===== config.mk =====
export PLATFORM = ihp-sg13g2
export DESIGN_NAME = edge_hysteresis_link
export DESIGN_NICKNAME = d
export VERILOG_FILES = /design/src/rtl/edge_pkg.sv /design/src/rtl/edge_line_buf.sv /design/src/rtl/edge_hysteresis_link.sv
export SDC_FILE = /design/constraint.sdc
export NUM_CORES = 2
export LEC_CHECK = 0
export ABC_AREA = 0
export BUFFER_PORTS_ARGS = -buffer_cell sg13g2_buf_2
export CORE_UTILIZATION = 40
export DETAILED_ROUTE_END_ITERATION = 6
export HOLD_SLACK_MARGIN = 0.02
export PLACE_DENSITY_LB_ADDON = 0.12
export REMOVE_ABC_BUFFERS = 1
export SYNTH_ARGS = -nofsm -noshare
export SYNTH_HDL_FRONTEND = slang
export SYNTH_SLANG_ARGS = --single-unit
export TNS_END_PERCENT = 50

===== constraint.sdc =====
create_clock -name clk -period 5.6 [get_ports clk]
set_input_delay 1.12 -clock clk [delete_from_list [all_inputs] [get_ports clk]]
set_output_delay 1.12 -clock clk [all_outputs]
set_load 0.05 [all_outputs]

===== src/rtl/edge_pkg.sv =====
// edge_pkg: shared class encoding, FSM states and statistics width for the hysteresis edge linker
package edge_pkg;

    localparam int CLS_WEAK   = 0;
    localparam int CLS_STRONG = 1;
    localparam int CNT_W      = 20;

    typedef enum logic [1:0] {IDLE, RUN, FLUSH} state_t;

    function automatic logic is_strong(input logic [1:0] cls);
        return cls[CLS_STRONG];
    endfunction

    function automatic logic is_weak(input logic [1:0] cls);
        return cls[CLS_WEAK] & ~cls[CLS_STRONG];
    endfunction

    // a window column packs rows {r-2, r-1, r} as {[5:4], [3:2], [1:0]}
    function automatic logic col_strong(input logic [5:0] col);
        return is_strong(col[5:4]) | is_strong(col[3:2]) | is_strong(col[1:0]);
    endfunction

endpackage


===== src/rtl/edge_line_buf.sv =====
// edge_line_buf: two-line delay of 2-bit classes, returns the previous two rows at the addressed column
module edge_line_buf #(
    parameter int IMG_W = 640,
    parameter int AW    = $clog2(IMG_W)
) (
    input  logic          clk,
    input  logic          we,
    input  logic [AW-1:0] addr,
    input  logic [1:0]    din,
    output logic [1:0]    row1,
    output logic [1:0]    row2
);

    logic [1:0] l1_q [IMG_W];
    logic [1:0] l2_q [IMG_W];

    // each write pushes the column's history down one row; stale contents are masked by the reader
    always_ff @(posedge clk) begin
        if (we) begin
            l1_q[addr] <= din;
            l2_q[addr] <= l1_q[addr];
        end
    end

    assign row1 = l1_q[addr];
    assign row2 = l2_q[addr];

endmodule


===== src/rtl/edge_hysteresis_link.sv =====
// edge_hysteresis_link: single-pass hysteresis edge linking over a raster stream of pixel classes.
// Optional per-frame strong/linked statistics are built when HYST_STATS_EN is defined.
module edge_hysteresis_link
    import edge_pkg::*;
#(
    parameter int               IMG_W    = 640,
    parameter int               IMG_H    = 480,
    parameter int               OUT_W    = 8,
    parameter logic [OUT_W-1:0] EDGE_VAL = 8'hFF
) (
    input  logic             clk,
    input  logic             rst,
    input  logic             in_valid,
    input  logic             in_sof,
    input  logic [1:0]       in_class,
    output logic             out_valid,
    output logic             out_sof,
    output logic             out_eol,
    output logic [OUT_W-1:0] out_pix,
    output logic             stats_valid,
    output logic [CNT_W-1:0] strong_cnt,
    output logic [CNT_W-1:0] linked_cnt
);

    localparam int CW = $clog2(IMG_W);
    localparam int RW = $clog2(IMG_H + 2);
    localparam logic [CW-1:0] COL_LAST = CW'(IMG_W - 1);
    localparam logic [RW-1:0] ROW_LAST = RW'(IMG_H - 1);
    localparam logic [RW-1:0] ROW_END  = RW'(IMG_H + 1);

    state_t           state_q, state_d;
    logic [RW-1:0]    row_q, row_d, pos_row;
    logic [CW-1:0]    col_q, col_d, pos_col;
    logic             sof, flushing, beat, emit;
    logic [1:0]       r1, r2, ctr;
    logic [5:0]       new_col, left_col, right_col;
    logic [5:0]       w0_q, w0_d, w1_q, w1_d;
    logic             nbr_strong, edge_hit;
    logic             out_valid_q, out_valid_d, out_sof_q, out_sof_d, out_eol_q, out_eol_d;
    logic [OUT_W-1:0] out_pix_q, out_pix_d;

    edge_line_buf #(.IMG_W(IMG_W), .AW(CW)) u_line_buf (
        .clk  (clk),
        .we   (beat),
        .addr (pos_col),
        .din  (new_col[1:0]),
        .row1 (r1),
        .row2 (r2)
    );

    // beat sequencing: a beat writes (pos_row,pos_col) and evaluates the centre W+1 pixels behind it
    always_comb begin
        sof       = in_valid & in_sof;
        flushing  = (state_q == FLUSH) & ~sof;
        beat      = sof | ((state_q == RUN) & in_valid) | (state_q == FLUSH);
        pos_row   = sof ? '0 : row_q;
        pos_col   = sof ? '0 : col_q;
        col_d     = beat ? ((pos_col == COL_LAST) ? '0 : pos_col + 1'b1) : col_q;
        row_d     = beat ? ((pos_col == COL_LAST) ? pos_row + 1'b1 : pos_row) : row_q;
        state_d   = sof ? RUN
                  : ((state_q == RUN) && in_valid && pos_row == ROW_LAST && pos_col == COL_LAST) ? FLUSH
                  : (flushing && pos_row == ROW_END) ? IDLE
                  : state_q;
        new_col   = {(pos_row < RW'(2)) ? 2'b00 : r2,
                     (pos_row == '0) ? 2'b00 : r1,
                     flushing ? 2'b00 : in_class};
        left_col  = (pos_col == CW'(1)) ? '0 : w0_q;
        right_col = (pos_col == '0) ? '0 : new_col;
        ctr       = w1_q[3:2];
        nbr_strong = col_strong(left_col) | col_strong(right_col) | is_strong(w1_q[5:4]) | is_strong(w1_q[1:0]);
        edge_hit  = is_strong(ctr) | (is_weak(ctr) & nbr_strong);
        emit      = beat & ((pos_row >= RW'(2)) | ((pos_row == RW'(1)) & (pos_col != '0)));
        w1_d      = beat ? new_col : w1_q;
        w0_d      = beat ? w1_q : w0_q;
        out_valid_d = emit;
        out_sof_d = emit & (pos_row == RW'(1)) & (pos_col == CW'(1));
        out_eol_d = emit & (pos_col == '0);
        out_pix_d = (emit & edge_hit) ? EDGE_VAL : '0;
    end

    // FSM, raster position, window and registered output pixel
    always_ff @(posedge clk) begin
        if (rst) begin
            state_q     <= IDLE;
            row_q       <= '0;
            col_q       <= '0;
            w0_q        <= '0;
            w1_q        <= '0;
            out_valid_q <= 1'b0;
            out_sof_q   <= 1'b0;
            out_eol_q   <= 1'b0;
            out_pix_q   <= '0;
        end else begin
            state_q     <= state_d;
            row_q       <= row_d;
            col_q       <= col_d;
            w0_q        <= w0_d;
            w1_q        <= w1_d;
            out_valid_q <= out_valid_d;
            out_sof_q   <= out_sof_d;
            out_eol_q   <= out_eol_d;
            out_pix_q   <= out_pix_d;
        end
    end

    assign out_valid = out_valid_q;
    assign out_sof   = out_sof_q;
    assign out_eol   = out_eol_q;
    assign out_pix   = out_pix_q;

`ifdef HYST_STATS_EN
    logic [CNT_W-1:0] strong_acc_q, strong_acc_d, linked_acc_q, linked_acc_d;
    logic [CNT_W-1:0] strong_cnt_q, strong_cnt_d, linked_cnt_q, linked_cnt_d;
    logic             last_q, last_d, stats_valid_q, stats_valid_d;

    // saturating per-frame accumulators, latched one clk after the frame's final output
    always_comb begin
        strong_acc_d  = sof ? '0
                      : (emit & is_strong(ctr) & ~&strong_acc_q) ? strong_acc_q + 1'b1
                      : strong_acc_q;
        linked_acc_d  = sof ? '0
                      : (emit & is_weak(ctr) & nbr_strong & ~&linked_acc_q) ? linked_acc_q + 1'b1
                      : linked_acc_q;
        last_d        = flushing & (pos_row == ROW_END);
        stats_valid_d = last_q;
        strong_cnt_d  = last_q ? strong_acc_q : strong_cnt_q;
        linked_cnt_d  = last_q ? linked_acc_q : linked_cnt_q;
    end

    // statistics registers
    always_ff @(posedge clk) begin
        if (rst) begin
            strong_acc_q  <= '0;
            linked_acc_q  <= '0;
            strong_cnt_q  <= '0;
            linked_cnt_q  <= '0;
            last_q        <= 1'b0;
            stats_valid_q <= 1'b0;
        end else begin
            strong_acc_q  <= strong_acc_d;
            linked_acc_q  <= linked_acc_d;
            strong_cnt_q  <= strong_cnt_d;
            linked_cnt_q  <= linked_cnt_d;
            last_q        <= last_d;
            stats_valid_q <= stats_valid_d;
        end
    end

    assign stats_valid = stats_valid_q;
    assign strong_cnt  = strong_cnt_q;
    assign linked_cnt  = linked_cnt_q;
`else
    assign stats_valid = 1'b0;
    assign strong_cnt  = '0;
    assign linked_cnt  = '0;
`endif

endmodule


### Yosys cells after proc, flatten, opt, wreduce, memory -nomap -nowiden

Memory sizes are Yosys's and may differ from the RTL's.
Cells that the tools add are included.
Widths: inputs -> output; s select.

* flip-flop bits (word level): 44
* RAM bits: 2560
* bits of input ports: 6
* memories: 2

* $add $sub $neg: 2
* $lt $le $gt $ge: 2
* equality and inequality tests: 7
* muxes and demuxes: 15
* bitwise gates (word level): 24
* reduce and logical (&&, ||, !) cells: 10

Memories
* u_line_buf.l1_q: words 640, bits a word 2, rd ports 1, clocked after Yosys merged registers in 0, write ports 1, RTL line edge_line_buf.sv:14 `logic [1:0] l1_q [IMG_W];`
* u_line_buf.l2_q: words 640, bits a word 2, rd ports 1, clocked after Yosys merged registers in 0, write ports 1, RTL line edge_line_buf.sv:15 `logic [1:0] l2_q [IMG_W];`

Operator list (count)
* $mux 10: 2
* $eq 9x9->1 const B: 2
* $mux 9: 2
* $mux 6: 2
* $and 1x1->1: 11
* $or 1x1->1: 11
* $add 10x1->10 const B: 1
* $eq 10x1->1 const B: 1
* $eq 10x10->1 const B: 1
* $logic_not 10->1: 1
* $mux 2: 5
* $reduce_bool 10->1: 1
* $add 9x1->9 const B: 1
* $eq 9x1->1 const B: 1
* $ge 9x2->1 const B: 1
* $logic_not 9->1: 1
* $lt 9x2->1 const B: 1
* $mux 8: 1
* $logic_and 1x1->1: 4
* $mux 1: 3
* $reduce_bool 3->1: 1
* $eq 2x1->1 const B: 1
* $eq 2x2->1 const B: 1
* $not 1->1: 2
* 2 further kinds: 2

### Logic depth before layout (Yosys ltp)

* word-level depth: 14
* mapped depth: 18

### By module

Synthesis repeated with hierarchy kept, for this count alone.

* cells, all modules: 8870
* area, all modules: 228273.9 um^2

Modules (own cells, without submodules)
* edge_line_buf: times used 1, cells each 8597, area an instance 224607.1 um^2
* edge_hysteresis_link: times used 1, cells each 273, area an instance 3666.8 um^2

### Least setup slack after synthesis

Ideal clock, no wire load.

* kind: input port to flip-flop
* start point: in in_sof
* end point: reg row_q[8]
* setup time: 0.127 ns
* arrival: 2.763 ns
* slack: 2.710 ns
* cell stages on the path: 17
* cell sequence: buf_8 and2_2 buf_8 buf_16 nor2_1 buf_8 and2_1 buf_4 and4_1 buf_8 and3_1 buf_2 and3_2 buf_8 nand4_1 xor2_1 nor3_2

* longest elaborated chain between the ends: 4
* elaborated cells on any way between the ends: 8
* classes of those cells: add/sub: 1; eq/ne: 1; mux: 3; bitwise: 3

RTL lines
* start: declaration: RTL line edge_hysteresis_link.sv:14 `input logic in_sof,`
* $and 1x1->1 (*): RTL line edge_hysteresis_link.sv:53 `sof = in_valid & in_sof;`
* $mux 9 or $mux 10 (tied branches): RTL line edge_hysteresis_link.sv:56, edge_hysteresis_link.sv:57
* $add 9x1->9 or $eq 10x10->1 (tied branches): RTL line edge_hysteresis_link.sv:59 `row_d = beat ? ((pos_col == COL_LAST) ? pos_row + 1'b1 : pos_row) : row_q;`
* $mux 9: RTL line edge_hysteresis_link.sv:59
* end signal: assignment: RTL line edge_hysteresis_link.sv:95 `row_q <= row_d;`
* end: declaration: RTL line edge_hysteresis_link.sv:32 `logic [RW-1:0] row_q, row_d, pos_row;`

Mark *: on every way between the ends. The rest lies on a longest branch, timed or not.
A chain may end at the register's enable or synchronous reset.

### Worst setup path after layout

* start point: in in_valid
* end point: mem u_line_buf.l2_q[61][1]

* longest elaborated chain between the ends: 5
* elaborated cells on any way between the ends: 8
* classes of those cells: mux: 3; bitwise: 4; memory: 1

RTL lines
* start: declaration: RTL line edge_hysteresis_link.sv:13 `input logic in_valid,`
* parallel branches: the longest is 5 deep, another holds $mem_v2 640x2
* end: declaration: RTL line edge_line_buf.sv:15

Parallel ways; which one is timed is not known.

==> run_results.csv <==
group,metric,value,unit
drt,drt-initial-drc-count,5231,
die,coreArea,445000,µm²
logic_synthesis,ys.flop_type,"dfrbpq_1",
drt,wl_per_cell,43.7,µm
critical_path,path_max_fanout,8,
global_route,grt_pass1_wl,680000,µm
die,ioPinCount,58,
drt,route.vias.total,73300,
placed_design,dp_hpwl,379000,µm
logic_synthesis,synth_top_area_cell,"dfrbpq_1",
critical_path,cp.depth,19,
logic_synthesis,synth_seq_cells,1952,
sta,fin_crit_sh,82.2,%
layout,fin_cells,11300,
critical_path,ff2ff_setup_slack,1010,ps
layout,drive_gt1_share,4.40,%
critical_path,path_delay_family,"buffers and inverters",
die,fp-row-count,176,
critical_path,r2r-start,"col_q[1]$_SDFFE_PP0P_",
drt,metal4_length,26400,µm
sta,hold_violations,0,
drt,drt-total-wl,495000,µm
power,ir_worst_vdd,6.30,mV
clock_tree,numCtsBuffers,326,
sta,setup_viol,0,
clock_tree,cts_tree,"built",
critical_path,cp-startpoint,"in_valid",
logic_synthesis,syn_avg_cell_area,20.5,µm²
sta,fmax,217,MHz
logic_synthesis,synth_area_leaders,"dfrbpq_1 53%, mux2_1 14%, nand2_1 5.7%",
power,leakagePower,16200,nW
global_route,grt-ovfl-total,0,
critical_path,start_kind,"primary input",
layout,area_delta_synth_final,14.0,%
placed_design,portBuffers,16,
clock_tree,htree_num_levels,6,
die,die_area,495000,µm²
logic_synthesis,synth_top_area_share,53.4,%
run_status,violations,"max-fanout violations",
layout,fillers,25600,
clock_tree,post_cts.repair.setup_buffers,0,
drt,final_antenna_net_count,0,
sta,worst_pin_slew,1130,ps
critical_path,cp_cell_sequence,"buf_2 > buf_1 > and2_2 > buf_1 > buf_1 > nor3_2 > buf_4 > and2_1 > nor4_1 > nand4_1 > buf_1 > a22oi_1 > a221oi_1 > o21ai_1 > buf_4 > buf_2 > buf_1 > buf_1 > o21ai_1",
critical_path,crit_buf_inv,10,
drt,drt-metal2-wl,232000,µm
logic_synthesis,synth_sequential_area_ratio,53.4,%
sta,fin_setup_tns,0,ps
critical_path,slowest_stage,"nor3_2",
die,die_x,704,µm
clock_tree,cts_buffer_depth,4,
die,die_height,704,µm
critical_path,path_common_cell,"buf_1",
die,nWellTaps,0,
global_route,grt_pass1_vias,74600,
logic_synthesis,syn_inst,8719,
logic_synthesis,ys_warn_count,1,
clock_tree,path_clk_slew,20,ps
placed_design,dp.cells,11000,
power,power_density,166,nW/µm²
clock_tree,ctsRootBufferMaster,"buf_16",
power,total_power,33.8,mW
clock_tree,clock_latency,470,ps
run,drv_cap,0,
critical_path,worst_path_largest_cell_delay,670,ps
logic_synthesis,synth.cell_area,179000,µm²
layout,utilization,45.9,%
global_route,groute.usage.overall,12.5,%
placed_design,gp_congestion,0.497,
global_route,antenna_found_initial,16,
min_path,hold_class,"reg -> reg",
sta,drv_slew,0,
sta,clock_skew,28.6,ps
min_path,whs_path_depth,2,
min_path,min_from,"u_line_buf.l2_q[274][1]$_DFFE_PP_",
critical_path,cp.arrival,4910,ps
global_route,grt_max_degree,17,
drt,drc,0,
critical_path,r2r_end,"u_line_buf.l2_q[61][1]$_DFFE_PP_",
critical_path,reg2reg_depth,17,
drt,viasPerCell,6.47,
clock_tree,post_cts_resize_count,0,
clock_tree,clock_sinks,1952,
critical_path,critPathCapture,"u_line_buf.l2_q[61][1]$_DFFE_PP_",
drt,firstDrtPassIters,7,
run_status,status,"finished with violations",
layout,most-common-layout-cells,"1,952 x dfrbpq_1, 1,952 x tiehi, 1,411 x nand2_1",
layout,layout.nets,11300,
sta,rsz0062_at_grt,"no",
sta,drv_fanout,1,
drt,dr_wl_metal3,235000,µm
sta,period_minus_slack,4600,ps
logic_synthesis,yosysUniqueCellTypes,40,
clock_tree,ctsHoldBuffers,0,
die,initial_utilization,40.2,%
critical_path,crit_path_end_kind,"flip-flop",
sta,max-slew-margin-rel,54.8,%
critical_path,crit_type,"in -> reg",
critical_path,cp_data_required_time,5910,ps
==> report_power, final <==
| group | switching, mW | internal, mW | total, mW |
|---|---|---|---|
| registers | 0.0123 | 18.9 | 18.9 |
| logic | 1.06 | 0.431 | 1.49 |
| clock network | 4.56 | 8.79 | 13.4 |
==> cells in the mapped netlist, types with 3 or more instances <==
| cell type | n |
|---|---|
| dfrbpq_1 | 1952 |
| nand2_1 | 1411 |
| mux2_1 | 1377 |
| o21ai_1 | 1047 |
| nand2b_1 | 323 |
| buf_4 | 279 |
| a21oi_1 | 271 |
| a221oi_1 | 245 |
| buf_2 | 223 |
| buf_8 | 207 |
| a22oi_1 | 200 |
| nor2_1 | 178 |
| mux4_1 | 160 |
| and2_1 | 122 |
| inv_1 | 115 |
| buf_1 | 104 |
| nor3_1 | 104 |
| or2_1 | 58 |
| nand4_1 | 56 |
| a21o_1 | 50 |
| nand3_1 | 42 |
| nor4_1 | 39 |
| buf_16 | 37 |
| nand3b_1 | 34 |
| nor2b_1 | 27 |
| and3_1 | 12 |
| and4_1 | 9 |
| or3_1 | 7 |
| or4_1 | 6 |
| nand2_2 | 5 |
| nor2_2 | 5 |
| nor3_2 | 3 |
==> cell families (layout without fill, tap and decap cells) <==
logic type / Yosys count / count (layout) / synth area share, %
AO/OA/AOI/OAI: 1813 / 1813 / 10.2
XOR/XNOR: 3 / 3 / 0.0243
other: 2 / 1995 / 0.00811
multiplexers: 1537 / 1537 / 17.4
AND/OR/NAND/NOR: 2445 / 2445 / 11.1
flip-flops: 1952 / 1952 / 53.4
buffers and inverters: 967 / 1583 / 7.84
==> state kept, by name (all words and copies together) (netlist names) <==
| register | cells |
|---|---|
| col_q | 10 |
| state_q | 2 |
| out_pix | 1 |
| out_eol | 1 |
| w0_q | 3 |
| w1_q | 4 |
| u_line_buf.l2_q | 640 |
| out_valid | 1 |
| u_line_buf.l1_q | 1280 |
| row_q | 9 |
| out_sof | 1 |
==> per-stage QoR <==
| stage | setup WS, ps | hold slack (ps) | instance area, µm² |
|---|---|---|---|
| global placement | 399 | 269 | 189000 |
| CTS | 913 | 274 | 204000 |
| global route | 662 | 281 | 204000 |
| floorplan | -31820 | 260 | 180000 |
| finish | 996 | 279 | 204000 |
| detailed placement | 499 | 273 | 189000 |
==> area by class of cell <==
class                   instances  area [µm²]  area share, %
diodes                          2        10.9        0.00534
flip-flops and latches       1952       95600           46.9
tie cells                    1993       14500           7.09
repair buffers               1126        8660           4.24
multi-input cells            5798       69200           33.9
clock buffers                 338       15300           7.52
clock inverters                 2        10.9        0.00534
inverters                     117         640          0.314
==> tightest hold or removal path, stage by stage, from the launching register on <==
cell and delay, ps:
dfrbpq_1 170, nand2_1 40, o21ai_1 40
==> layer usage <==
layer | global-route usage, % | part of all wire (%) | vias to the layer above
Metal5 | 0.125 | 0.44 | -
Metal4 | 0.946 | 5.3 | 152
Metal3 | 21.7 | 47 | 2365
Metal2 | 27.6 | 47 | 35100
Metal1 | - | - | 35600
==> worst min-delay path by stage <==
stage / endpoint
5_1_grt: w0_q[1]$_SDFFE_PP0P_
3_3_place_gp: u_line_buf.l2_q[422][1]$_DFFE_PP_
4_1_cts: w0_q[1]$_SDFFE_PP0P_
2_1_floorplan: u_line_buf.l2_q[138][1]$_DFFE_PP_
3_5_place_dp: u_line_buf.l2_q[422][1]$_DFFE_PP_
6_report: u_line_buf.l2_q[274][1]$_DFFE_PP_
Note: power is estimated with default switching activity, not from simulation.
